`config.mk`:
```
export PLATFORM = asap7
export DESIGN_NAME = atcbmc300_ds_rdata_buf
export DESIGN_NICKNAME = d
export VERILOG_FILES = /design/src/rtl/atcbmc300_ds_rdata_buf_pkg.sv /design/src/rtl/atcbmc300_sync_fifo.sv /design/src/rtl/atcbmc300_ds_rdata_buf.sv
export SDC_FILE = /design/constraint.sdc
export NUM_CORES = 1
export LEC_CHECK = 0
export CORE_ASPECT_RATIO = 0.6
export CORE_MARGIN = 3
export CORE_UTILIZATION = 59
export CORNER = BC
export CTS_BUF_LIST = BUFx8_ASAP7_75t_R
export CTS_CLUSTER_DIAMETER = 10
export DETAILED_ROUTE_END_ITERATION = 7
export DONT_BUFFER_PORTS = 1
export PLACE_DENSITY = 0.88
export SETUP_SLACK_MARGIN = 2.0
export SYNTH_ARGS = -nofsm -noshare
export SYNTH_HDL_FRONTEND = slang
export SYNTH_SLANG_ARGS = --single-unit
```
`constraint.sdc`:
```
# times in ps, capacitances in fF
create_clock -name aclk -period 350 [get_ports aclk]
set_input_delay 70 -clock aclk [delete_from_list [all_inputs] [get_ports aclk]]
set_output_delay 70 -clock aclk [all_outputs]
set_load 5 [all_outputs]
```
`src/rtl/atcbmc300_ds_rdata_buf_pkg.sv`:
```
// Shared constants and types for the BMC300 downstream R-channel buffer.
// Latency: n/a (declarations only).
// Backpressure: n/a.
package atcbmc300_ds_rdata_buf_pkg;

    // Slave-id width carried on mst_rsid / self_id.
    localparam int SID_W  = 5;
    // Low RID bits that select the destination master.
    localparam int MIDX_W = 4;

    // AXI RRESP encodings.
    localparam logic [1:0] RRESP_OKAY   = 2'b00;
    localparam logic [1:0] RRESP_EXOKAY = 2'b01;
    localparam logic [1:0] RRESP_SLVERR = 2'b10;
    localparam logic [1:0] RRESP_DECERR = 2'b11;

    // FWD: route the head beat to its master. DROP: drain the rest of a dead burst.
    typedef enum logic {
        ST_FWD  = 1'b0,
        ST_DROP = 1'b1
    } rbuf_state_e;

endpackage

```
`src/rtl/atcbmc300_sync_fifo.sv`:
```
// Generic registered synchronous FIFO with full/empty flags.
// Latency: 1 cycle from push to the entry being visible at rd_dat.
// Backpressure: a push while full is ignored, even if a pop happens in the same cycle.
//
// Ports: aclk/areset clock and async active-high reset; push/wr_dat write side;
//        pop/rd_dat read side (rd_dat is the head entry); full/empty status.
module atcbmc300_sync_fifo #(
    parameter int WIDTH = 8,
    parameter int DEPTH = 2
) (
    input  logic             aclk,
    input  logic             areset,
    input  logic             push,
    input  logic [WIDTH-1:0] wr_dat,
    input  logic             pop,
    output logic [WIDTH-1:0] rd_dat,
    output logic             full,
    output logic             empty
);

    localparam int AW = $clog2(DEPTH);

    logic [WIDTH-1:0] mem [DEPTH];
    logic [AW:0]      wr_ptr;
    logic [AW:0]      rd_ptr;
    logic             push_ok;
    logic             pop_ok;

    // Extra pointer bit distinguishes full from empty when the indices match.
    assign empty   = (wr_ptr == rd_ptr);
    assign full    = (wr_ptr[AW] != rd_ptr[AW]) && (wr_ptr[AW-1:0] == rd_ptr[AW-1:0]);
    assign push_ok = push & ~full;
    assign pop_ok  = pop & ~empty;
    assign rd_dat  = mem[rd_ptr[AW-1:0]];

    always_ff @(posedge aclk or posedge areset) begin
        if (areset) begin
            wr_ptr <= '0;
            rd_ptr <= '0;
            // Storage is cleared so the head data reads as zero out of reset.
            for (int i = 0; i < DEPTH; i++) begin
                mem[i] <= '0;
            end
        end else begin
            if (push_ok) begin
                mem[wr_ptr[AW-1:0]] <= wr_dat;
                wr_ptr              <= wr_ptr + (AW+1)'(1);
            end
            if (pop_ok) begin
                rd_ptr <= rd_ptr + (AW+1)'(1);
            end
        end
    end

endmodule

```
`src/rtl/atcbmc300_ds_rdata_buf.sv`:
```
// Slave-side R-channel buffer: beat FIFO, per-master routing, burst drop mode, outstanding counter.
// Latency: 1 cycle from ds_rvalid&ds_rready to the beat at the head / slv_rvalid.
// Backpressure: ds_rready=~full; a stalled master stalls the head; dead-master bursts are drained.
//
// Ports: aclk/areset clock and async active-high reset; self_id this slave's index;
//        mst_rready/mst_rsid/mst_connect per-master status; ds_* slave R channel in;
//        slv_rvalid/slv_read_data/slv_rid head beat toward the master muxes;
//        addr_outstanding_en/outstanding_ready/outstanding_cnt burst accounting;
//        drop_beat pulse per discarded beat.
module atcbmc300_ds_rdata_buf
    import atcbmc300_ds_rdata_buf_pkg::*;
#(
    parameter int DATA_WIDTH        = 64,
    parameter int ID_WIDTH          = 4,
    parameter int NUM_MST           = 16,
    parameter int BUF_DEPTH         = 2,
    parameter int OUTSTANDING_DEPTH = 4
) (
    input  logic                                   aclk,
    input  logic                                   areset,
    input  logic [SID_W-1:0]                       self_id,
    input  logic [NUM_MST-1:0]                     mst_rready,
    input  logic [SID_W*NUM_MST-1:0]               mst_rsid,
    input  logic [NUM_MST-1:0]                     mst_connect,
    input  logic [DATA_WIDTH-1:0]                  ds_rdata,
    input  logic [1:0]                             ds_rresp,
    input  logic [ID_WIDTH+3:0]                    ds_rid,
    input  logic                                   ds_rlast,
    input  logic                                   ds_rvalid,
    output logic                                   ds_rready,
    output logic                                   slv_rvalid,
    output logic [DATA_WIDTH+2:0]                  slv_read_data,
    output logic [ID_WIDTH+3:0]                    slv_rid,
    input  logic                                   addr_outstanding_en,
    output logic                                   outstanding_ready,
    output logic [$clog2(OUTSTANDING_DEPTH+1)-1:0] outstanding_cnt,
    output logic                                   drop_beat
);

    localparam int RID_W = ID_WIDTH + 4;
    localparam int ENT_W = RID_W + 2 + 1 + DATA_WIDTH;
    localparam int CNT_W = $clog2(OUTSTANDING_DEPTH + 1);

    // FIFO entry layout: {rid, rresp, rlast, rdata}.
    logic [ENT_W-1:0]  wr_dat;
    logic [ENT_W-1:0]  head_dat;
    logic              fifo_full;
    logic              fifo_empty;
    logic              push;
    logic              pop;

    logic [RID_W-1:0]  head_rid;
    logic              head_rlast;
    logic [MIDX_W-1:0] head_idx;

    logic              idx_conn;
    logic [SID_W-1:0]  idx_rsid;
    logic              idx_rdy;
    logic              elig;
    logic              dead;
    logic              active;
    logic              fwd_pop;
    logic              completion;
    logic              ar_acc;

    rbuf_state_e       state;

    assign wr_dat    = {ds_rid, ds_rresp, ds_rlast, ds_rdata};
    assign ds_rready = ~fifo_full;
    assign push      = ds_rvalid & ds_rready;

    atcbmc300_sync_fifo #(
        .WIDTH (ENT_W),
        .DEPTH (BUF_DEPTH)
    ) u_fifo (
        .aclk   (aclk),
        .areset (areset),
        .push   (push),
        .wr_dat (wr_dat),
        .pop    (pop),
        .rd_dat (head_dat),
        .full   (fifo_full),
        .empty  (fifo_empty)
    );

    assign head_rid      = head_dat[ENT_W-1 -: RID_W];
    assign head_rlast    = head_dat[DATA_WIDTH];
    assign head_idx      = head_rid[MIDX_W-1:0];
    assign slv_rid       = head_rid;
    assign slv_read_data = head_dat[DATA_WIDTH+2:0];

    // Per-master lookup of the head's destination. An index at or above
    // NUM_MST matches no entry, so it reads back as disconnected (dead).
    always_comb begin
        idx_conn = 1'b0;
        idx_rsid = '0;
        idx_rdy  = 1'b0;
        for (int m = 0; m < NUM_MST; m++) begin
            if (head_idx == MIDX_W'(m)) begin
                idx_conn = mst_connect[m];
                idx_rsid = mst_rsid[SID_W*m +: SID_W];
                idx_rdy  = mst_rready[m];
            end
        end
    end

    assign dead = ~idx_conn;
    // A connected master looking at another slave only stalls the head.
    assign elig = idx_conn & (idx_rsid == self_id);

    // Beats are held back until at least one burst is open.
    assign active     = ~fifo_empty & (outstanding_cnt != '0);
    assign slv_rvalid = (state == ST_FWD) & active & ~dead;
    assign drop_beat  = active & ((state == ST_DROP) | dead);
    assign fwd_pop    = slv_rvalid & elig & idx_rdy;
    assign pop        = fwd_pop | drop_beat;
    assign completion = pop & head_rlast;

    // Completion bypass lets a full counter take a new AR in the same cycle.
    assign outstanding_ready = (outstanding_cnt < CNT_W'(OUTSTANDING_DEPTH)) |
                               ((outstanding_cnt == CNT_W'(OUTSTANDING_DEPTH)) & completion);
    // An AR offered while not ready is ignored, which saturates the count.
    assign ar_acc = addr_outstanding_en & outstanding_ready;

    always_ff @(posedge aclk or posedge areset) begin
        if (areset) begin
            outstanding_cnt <= '0;
        end else begin
            case ({ar_acc, completion})
                2'b10:   outstanding_cnt <= outstanding_cnt + CNT_W'(1);
                2'b01:   outstanding_cnt <= outstanding_cnt - CNT_W'(1);
                default: outstanding_cnt <= outstanding_cnt;
            endcase
        end
    end

    // Once a non-last beat of a burst is dropped the remainder is drained
    // regardless of later connect changes, keeping the burst atomic.
    always_ff @(posedge aclk or posedge areset) begin
        if (areset) begin
            state <= ST_FWD;
        end else if (drop_beat) begin
            case (state)
                ST_FWD:  if (!head_rlast) state <= ST_DROP;
                ST_DROP: if (head_rlast)  state <= ST_FWD;
                default: state <= ST_FWD;
            endcase
        end
    end

    a_no_ar_overflow: assert property (@(posedge aclk) disable iff (areset)
        addr_outstanding_en |-> outstanding_ready);

endmodule
```
==> results of run 1 <==
[through the flow]
stage / setup WS [ps] / cell area [µm²] / hold slack, ps
after floorplan: -32.7 / 149 / 36.7
after global placement: -27.4 / 158 / 38.3
after detailed placement: -31.0 / 158 / 38.1
after CTS: -79.1 / 162 / 18.3
after global routing: -91.2 / 163 / 17.9
final: -82.5 / 163 / 21.1
[worst max-delay path: stages (launching register included)]
cell and delay [ps]:
DFFASRHQNx1 49, BUFx6f 20, BUFx6f 16, BUFx3 20, AND3x1 18, OA211x2 28, AO221x1 23, AO221x1 22
OA211x2 22, OA211x2 30, AND5x2 22, OR2x2 17, AO21x2 23
[layout make-up]
type	instances	area, µm²	area share
flip-flops and latches	158	59.9	0.367
tie cells	158	6.91	0.0424
well taps	86	2.51	0.0154
repair buffers	126	13.2	0.0809
multi-input cells	731	75.6	0.464
clock buffers	17	2.97	0.0182
inverters	21	1.04	0.00635
clock inverters	14	0.962	0.00590
[layer usage]
layer | global-route usage | up-vias
M1 | - | 3772
M2 | 0.207 | 5872
M3 | 0.171 | 1137
M4 | 0.0705 | 283
M5 | 0.0621 | 4
M6 | 0 | 0
M7 | 0 | -
[cell usage in the layout, fill, tap and decap left out, drive strengths merged]
master	instances
AO31	1
OA21	175
OR3	18
XNOR2	5
XOR2	1
NOR3	7
AOI22	2
AOI211	3
DFFASRHQN	158
AO21	53
OA211	37
OR5	1
OR4	9
INV	35
AO222	2
OR2	10
AND4	4
AOI221	1
OAI21	6
OA31	5
NAND2	157
TIEHI	158
AND3	21
AND5	1
AOI21	73
AO32	20
OA22	1
AO211	6
AND2	91
AO221	5
BUF	143
AO22	12
NOR2	4
[flip-flops by register name (all words and copies together) (netlist names)]
| register | flops |
|---|---|
| u_fifo.wr_ptr | 2 |
| outstanding_cnt | 3 |
| u_fifo.mem | 150 |
| state | 1 |
| u_fifo.rd_ptr | 2 |
[cells in the mapped netlist (4+ instances only)]
cell type,n
NOR3x1,7
BUFx3,8
XNOR2x2,5
AND2x2,91
AO22x1,12
BUFx2,68
DFFASRHQNx1,158
AO221x1,5
AOI21x1,73
OAI21x1,6
AND3x1,21
AO211x2,6
OA211x2,37
OR3x1,18
AND4x1,4
AO21x1,53
OR4x1,9
OR2x2,10
NOR2x1,4
INVx1,19
OA31x2,5
AO32x1,19
OA21x2,175
NAND2x1,154
[logic make-up after synthesis]
kind of cell    Yosys count
compound gates          401
xor+xnor                  6
buf+inv                  99
flops                   158
other cells               1
simple gates            323
[worst max-delay path by stage]
stage                           startpoint           endpoint  slack (ps)
after global placement    u_fifo.rd_ptr[0]  outstanding_ready         -27
after CTS                 u_fifo.rd_ptr[0]  outstanding_ready         -79
after global routing      u_fifo.rd_ptr[0]  outstanding_ready         -91
after detailed placement  u_fifo.rd_ptr[0]  outstanding_ready         -31
after floorplan           u_fifo.rd_ptr[0]  outstanding_ready         -33
final                     u_fifo.rd_ptr[0]  outstanding_ready         -82
[timing repair]
item | in CTS | in global routing
setup buffers | 5 | 4
setup endpoints to repair | 3 | 6
resized for setup | 8 | 7
endpoints found under the hold margin | 0 | 0
pin swaps | 6 | 6
hold buffers | 0 | 0
cloned | 2 | 0
==> flow_summary_export.csv, run 1 <==
group,metric,value,unit
global_route,grt_pass1_vias,9507,
global_route,grt_pass1_wl,5900,µm
floorplan,start_util,0.612,
sta,fin_crit_sh,1.24,
synth,synth_fa_ha_area_frac,0,
clocking,clk_latency,49,ps
synth,yosysSeqAreaShare,0.422,
synth,yosys.area.top_type,"DFFASRHQNx1",
sta,timing.fmax,2.31,GHz
critical_path,r2r-end,"u_fifo.rd_ptr[1]",
place,dp_hpwl,3310,µm
clocking,cts_root_buffer,"BUFx8",
place,dpl.cell_count,1269,
synth,synth_comb_area_leader,"compound AO/OA/AOI/OAI gates",
synth,netlist_area,142,µm²
run_status,outcome,"complete, but fails checks",
detailed_routing,wirelength,4160,µm
sta,finClkSkew,4.55,ps
place,port_buffers,0,
synth,synthFlopType,"DFFASRHQNx1",
critical_path,end_kind,"output pin",
critical_path,criticalPathCategory,"reg -> out",
sta,worst_pin_slew,166,ps
synth,async_flop_share,1.00,
run_status,violations,"negative setup slack",
run,maxCapViolCount,0,
detailed_routing,dr.pass1.iters,5,
floorplan,die_h,18.0,µm
critical_path,rrSetupSlack,2,ps
detailed_routing,wl_m2,1250,µm
clocking,cts_made_buffers,17,
critical_path,cp-start-kind,"flop",
detailed_routing,wl_m4,786,µm
cells_and_area,fillCellCount,1127,
sta,period_minus_slack,432,ps
detailed_routing,via_per_inst,8.44,
sta,relSlewSlack,0.483,
global_route,track_usage,0.102,
detailed_routing,wl_m3,1680,µm
synth,synth_compound_area_frac,0.315,
place,gp_congestion,0.672,
floorplan,core,232,µm²
sta,rsz0062_at_grt,"true",
synth,synthCells,988,
global_route,grt_overflow_total,0,
floorplan,die_area,469,µm²
detailed_routing,vias,11068,
clocking,cts_tree,"built",
critical_path,worst_r2r_path_depth,15,
sta,finalHoldViolCount,0,
critical_path,crit_required,280,ps
detailed_routing,drt-initial-drc-count,258,
clocking,cts_sinks,158,
min_path,hp-class,"in -> async",
clocking,cts_buffer_depth,2,
sta,report.final.slew_viol_count,0,
critical_path,arrival,362,ps
synth,yosys.area_share.simple,0.207,
synth,synth_seq_cells,158,
sta,setup_viol,3,
sta,fin_tns_setup,-157,ps
cells_and_area,post_layout_nonfiller_instances,1311,
cells_and_area,antenna_cells,0,
critical_path,crit_path_max_fanout,9,
cells_and_area,fin_util,0.703,
cells_and_area,layout-drive-gt1-share,0.415,
synth,yosys-top-cells-area,"DFFASRHQNx1 42%, OA21x2 13%, NAND2x1 9.5%",
cells_and_area,area.growth.synth_to_final,14.9,%
sta,setup_slack,-82.5,ps
synth,yosys.area_share.xor_xnor,0.00678,
synth,syn_area_per_cell,0.144,µm²
detailed_routing,post_drt_wl_per_cell,3.17,µm
floorplan,die_x,26.0,µm
detailed_routing,postRouteAntennaNets,0,
clocking,clkTransAtPathRegs,13,ps
synth,synth_top_area_share,0.422,
cells_and_area,nNetsFinal,1409,
synth,ys_warn_count,1,
floorplan,num_rows,43,
synth,synth_cell_types,38,
critical_path,worst_r2r_startpoint,"u_fifo.rd_ptr[0]",
floorplan,io-pin-count,278,
clocking,cts_max_level,4,
detailed_routing,drc,0,
global_route,grt_max_degree,63,
Power of run 1 is left out: the tool's default activity adds up to more than one toggle a clock period on the data nets, which glitch-free logic cannot reach.
==> run 2: changes to the inputs <==
--- a/config.mk
+++ b/config.mk
@@ -15,6 +15,7 @@
 export DONT_BUFFER_PORTS = 1
 export PLACE_DENSITY = 0.88
 export SETUP_SLACK_MARGIN = 2.0
+export SKIP_LAST_GASP = 1
 export SYNTH_ARGS = -nofsm -noshare
 export SYNTH_HDL_FRONTEND = slang
 export SYNTH_SLANG_ARGS = --single-unit
==> run 2 against run 1 <==
The run still ends with negative setup slack unresolved; clock skew about the same; sequential share of layout area fell by 0.052 points; hold slack hardly changed; register-to-register slack got worse by 5 ps; core utilization increased by 0.10 points; first-iteration DRC count decreased by 5.0%; count of clock-buffer cells in the layout unchanged; sequential cell count unchanged; critical path depth grew 1; maximum frequency is 0.11% higher; critical endpoint unchanged; largest cell class unchanged.
==> flow_summary_export.csv, run 2 (synthesis results as in run 1) <==
group,metric,value,unit
critical_path,end_kind,"output pin",
sta,finClkSkew,4.53,ps
floorplan,io-pin-count,278,
global_route,grt_max_degree,63,
pwr,power,6010,µW
global_route,grt_pass1_wl,5900,µm
sta,rsz0062_at_grt,"true",
run_status,violations,"negative setup slack",
critical_path,cp-start-kind,"flop",
sta,worst_pin_slew,164,ps
critical_path,cp_top_family,"compound AO/OA/AOI/OAI gates",
critical_path,worst_r2r_path_depth,15,
floorplan,core,232,µm²
critical_path,worst_r2r_startpoint,"u_fifo.rd_ptr[0]",
place,gp_congestion,0.672,
cells_and_area,top_register,"u_fifo.mem",
place,post_dp_cell_area,158,µm²
sta,period_minus_slack,432,ps
critical_path,crit_required,280,ps
critical_path,crit_path_max_fanout,14,
detailed_routing,post_drt_wl_per_cell,3.18,µm
critical_path,startpoint,"u_fifo.rd_ptr[0]",
critical_path,path_cells,"BUFx6f, NAND2x2, OAI21x1, INVx3, BUFx6f, NAND2x2, AO21x1, OA211x2, OA211x2, OR4x1, AND5x2, OR2x2, AO21x2",
cells_and_area,area.growth.synth_to_final,15.0,%
floorplan,start_util,0.612,
place,port_buffers,0,
cells_and_area,final_common_cell,"OA21x2",
pwr,p_per_area,36800,mW/mm²
cells_and_area,largest_reg_flops,150,
detailed_routing,dr.pass1.iters,4,
critical_path,cp-endpoint,"outstanding_ready",
floorplan,die_x,26.0,µm
clocking,cts_made_buffers,17,
detailed_routing,drc,0,
sta,setup_slack,-82.0,ps
global_route,track_usage,0.102,
critical_path,criticalPathCategory,"reg -> out",
cells_and_area,nNetsFinal,1411,
critical_path,rrSetupSlack,-4,ps
critical_path,crit_path_top_delay_cell,"DFFASRHQNx1",
place,dp_hpwl,3310,µm
sta,fin_tns_setup,-162,ps
detailed_routing,wirelength,4170,µm
sta,fin_crit_sh,1.23,
critical_path,critPathMaxStageDelay,49,ps
sta,timing.fmax,2.31,GHz
detailed_routing,vias,11066,
run_status,outcome,"complete, but fails checks",
detailed_routing,postRouteAntennaNets,0,
min_path,hp-class,"in -> async",
global_route,grt_pass1_vias,9497,
clocking,cts_root_buffer,"BUFx8",
sta,relSlewSlack,0.488,
clocking,clkTransAtPathRegs,13,ps
sta,setup_viol,5,
global_route,grt_overflow_total,0,
cells_and_area,largestRegisters,"u_fifo.mem: 150 flops, outstanding_cnt: 3 flops",
cells_and_area,multiInputGateArea,75.6,µm²
critical_path,r2r-end,"outstanding_cnt[1]",
clocking,cts_buffer_depth,2,
cells_and_area,fin_area,163,µm²
run,maxCapViolCount,0,
critical_path,arrival,362,ps
clocking,cts_tree,"built",
cells_and_area,final_cell_mix,"175 x OA21x2, 158 x DFFASRHQNx1, 158 x TIEHIx1",
sta,finalHoldViolCount,0,
clocking,cts_sinks,158,
floorplan,die_area,469,µm²
clocking,cts_max_level,4,
pwr,irDropWorstVdd,15.9,mV
clocking,hold_buffers,0,
critical_path,cp.buffers_inverters,3,
detailed_routing,drt-initial-drc-count,245,
cells_and_area,seq_area,59.9,µm²
floorplan,die_h,18.0,µm
cells_and_area,antenna_cells,0,
pwr,p_leak,0.0920,µW
floorplan,num_rows,43,
critical_path,crit_cells,13,
detailed_routing,via_per_inst,8.43,
clocking,clk_latency,49,ps
cells_and_area,fillCellCount,1124,
cells_and_area,layout-drive-gt1-share,0.415,
sta,report.final.slew_viol_count,0,
==> run 2: final cells by class <==
class,count,area share
clock buffer,17,0.0182
clock inverter,14,0.00589
inverter,21,0.00634
multi-input combinational,731,0.463
sequential,158,0.367
tap,86,0.0154
tie,158,0.0423
timing repair buffer,128,0.0824
==> run 2: worst min path at each step <==
stage	endpoint	slack [ps]	cells past startpoint
5_1_grt	u_fifo.mem[32]	18	1
4_1_cts	u_fifo.mem[0]	18	1
3_3_place_gp	state	38	1
3_5_place_dp	state	38	1
6_report	u_fifo.mem[32]	21	1
2_1_floorplan	state	37	1
==> run 2: per-layer routing <==
| metal | wire (µm) | up-vias | GRT usage |
|---|---|---|---|
| M7 | 0 | - | 0 |
| M4 | 781 | 268 | 0.0697 |
| M3 | 1690 | 1132 | 0.171 |
| M2 | 1250 | 5886 | 0.208 |
| M5 | 447 | 4 | 0.0621 |
| M6 | 0 | 0 | 0 |
| M1 | - | 3776 | - |
==> run 2: timing repair <==
action,4_1_cts,5_1_grt
setup buffers,5,8
setup endpoints to repair,3,7
resized for setup,6,10
pin swaps,6,7
gates cloned,2,0
==> run 2: report_power, final <==
group / internal, µW / total, µW / switching (µW)
clock network: 236 / 490 / 254
logic: 1890 / 4030 / 2140
registers: 1220 / 1490 / 269
==> run 2: metrics by stage <==
stage	setup WS, ps	hold slack, ps	util	cells
final	-82.0	21.1	0.704	1313
after global routing	-90.6	17.9	0.704	1313
after CTS	-79.1	18.3	0.700	1307
after detailed placement	-31.0	38.1	0.680	1269
after global placement	-27.4	38.3	0.680	1269
after floorplan	-32.7	36.7	-	1145
Power figures use the tool's default switching activity.
==> run 3: changes to the inputs <==
--- a/config.mk
+++ b/config.mk
@@ -15,6 +15,7 @@
 export DONT_BUFFER_PORTS = 1
 export PLACE_DENSITY = 0.88
 export SETUP_SLACK_MARGIN = 2.0
+export SKIP_CTS_REPAIR_TIMING = 1
 export SKIP_LAST_GASP = 1
 export SYNTH_ARGS = -nofsm -noshare
 export SYNTH_HDL_FRONTEND = slang
==> run 3 against run 2 <==
The run still ends with negative setup slack unresolved; register-to-register slack worse by 2 ps; worst setup slack worse by 3.0 ps; wire length hardly changed; core utilization is 0.12 points lower; critical path type unchanged; critical endpoint unchanged.
==> flow_summary_export.csv, run 3 (synthesis results as in run 1) <==
group,metric,value,unit
run_status,outcome,"complete, but fails checks",
run_status,violations,"negative setup slack",
floorplan,die_area,469,µm²
detailed_routing,post_drt_wl_per_cell,3.18,µm
critical_path,cp_top_family,"simple AND/OR/NAND/NOR gates",
critical_path,crit_path_top_delay_cell,"DFFASRHQNx1",
global_route,grt_max_degree,63,
detailed_routing,drc,0,
detailed_routing,dr.pass1.iters,4,
critical_path,arrival,365,ps
sta,timing.fmax,2.30,GHz
critical_path,cpMostUsedCell,"BUFx6f",
sta,setup_viol,7,
critical_path,critPathMaxStageDelay,49,ps
sta,fin_crit_sh,1.24,
detailed_routing,wirelength,4170,µm
cells_and_area,final_common_cell,"OA21x2",
place,dp_hpwl,3310,µm
detailed_routing,postRouteAntennaNets,0,
critical_path,crit_required,280,ps
global_route,track_usage,0.101,
global_route,grt_pass1_wl,5850,µm
clocking,clkTransAtPathRegs,13,ps
cells_and_area,top_register,"u_fifo.mem",
floorplan,num_rows,43,
cells_and_area,final_cell_mix,"175 x OA21x2, 158 x DFFASRHQNx1, 158 x TIEHIx1",
place,gp_congestion,0.672,
sta,report.final.slew_viol_count,0,
floorplan,start_util,0.612,
run,maxCapViolCount,0,
critical_path,cp.buffers_inverters,3,
floorplan,core,232,µm²
critical_path,cp-start-kind,"flop",
sta,relSlewSlack,0.487,
critical_path,rrSetupSlack,-6,ps
floorplan,io-pin-count,278,
sta,worst_pin_slew,164,ps
critical_path,path_cells,"BUFx6f, NAND2x2, OAI21x1, INVx2, BUFx6f, AND3x1, AO32x1, OR5x1, AND4x1, OR3x1, AND5x2, OR2x2, AO21x2",
sta,rsz0062_at_grt,"true",
clocking,cts_tree,"built",
sta,finalHoldViolCount,0,
clocking,cts_root_buffer,"BUFx8",
cells_and_area,largest_reg_flops,150,
cells_and_area,largestRegisters,"u_fifo.mem: 150 flops, outstanding_cnt: 3 flops",
clocking,clk_latency,49,ps
detailed_routing,drt-initial-drc-count,228,
floorplan,die_x,26.0,µm
critical_path,crit_path_max_fanout,7,
critical_path,criticalPathCategory,"reg -> out",
sta,setup_slack,-85.0,ps
place,port_buffers,0,
floorplan,die_h,18.0,µm
clocking,cts_sinks,158,
cells_and_area,antenna_cells,0,
sta,period_minus_slack,435,ps
critical_path,end_kind,"output pin",
global_route,grt_pass1_vias,9421,
clocking,cts_buffer_depth,2,
sta,finClkSkew,4.49,ps
cells_and_area,area.growth.synth_to_final,14.8,%
detailed_routing,vias,11070,
cells_and_area,fillCellCount,1130,
min_path,hp-class,"in -> async",
sta,holdWs,21.0,ps
clocking,cts_max_level,4,
global_route,grt_overflow_total,0,
cells_and_area,layout-drive-gt1-share,0.411,
detailed_routing,via_per_inst,8.45,
cells_and_area,nNetsFinal,1408,
clocking,cts_made_buffers,17,
==> run 3: area by class of cell <==
| class | instances | area, µm² | area share |
|---|---|---|---|
| clock buffers | 17 | 2.97 | 0.0182 |
| clock inverters | 14 | 0.962 | 0.00590 |
| inverters | 21 | 1.04 | 0.00635 |
| multi-input cells | 731 | 75.5 | 0.463 |
| flip-flops and latches | 158 | 59.9 | 0.367 |
| well taps | 86 | 2.51 | 0.0154 |
| tie cells | 158 | 6.91 | 0.0424 |
| repair buffers | 125 | 13.2 | 0.0809 |
==> run 3: per-stage QoR <==
stage                     instance area (µm²)  setup slack [ps]  setup TNS [ps]   util  instances
after detailed placement                  158             -31.0           -31.0  0.680       1269
after CTS                                 162             -85.3            -158  0.697       1300
after floorplan                           149             -32.7           -32.7      -       1145
final                                     163             -85.0            -163  0.703       1310
after global placement                    158             -27.4           -27.4  0.680       1269
after global routing                      163             -93.9            -212  0.703       1310
==> run 3: per-layer routing <==
| metal | wire (µm) | GRT usage |
|---|---|---|
| M7 | 0 | 0 |
| M6 | 5 | 0 |
| M4 | 771 | 0.0675 |
| M3 | 1690 | 0.169 |
| M5 | 443 | 0.0621 |
| M2 | 1260 | 0.207 |
==> run 3: final timing paths <==
check | from | end | cells after the start
setup / recovery | u_fifo.rd_ptr[0] | outstanding_ready | 13
hold / removal | areset | u_fifo.mem[32] | 1
min in group aclk | ds_rdata[0] | u_fifo.mem[0] | 1
max in group asynchronous | areset | u_fifo.mem[145] | 2
setup reg to reg | u_fifo.rd_ptr[0] | outstanding_cnt[1] | 13
hold reg to reg | state | state | 1
Power of run 3 is left out for the same reason.
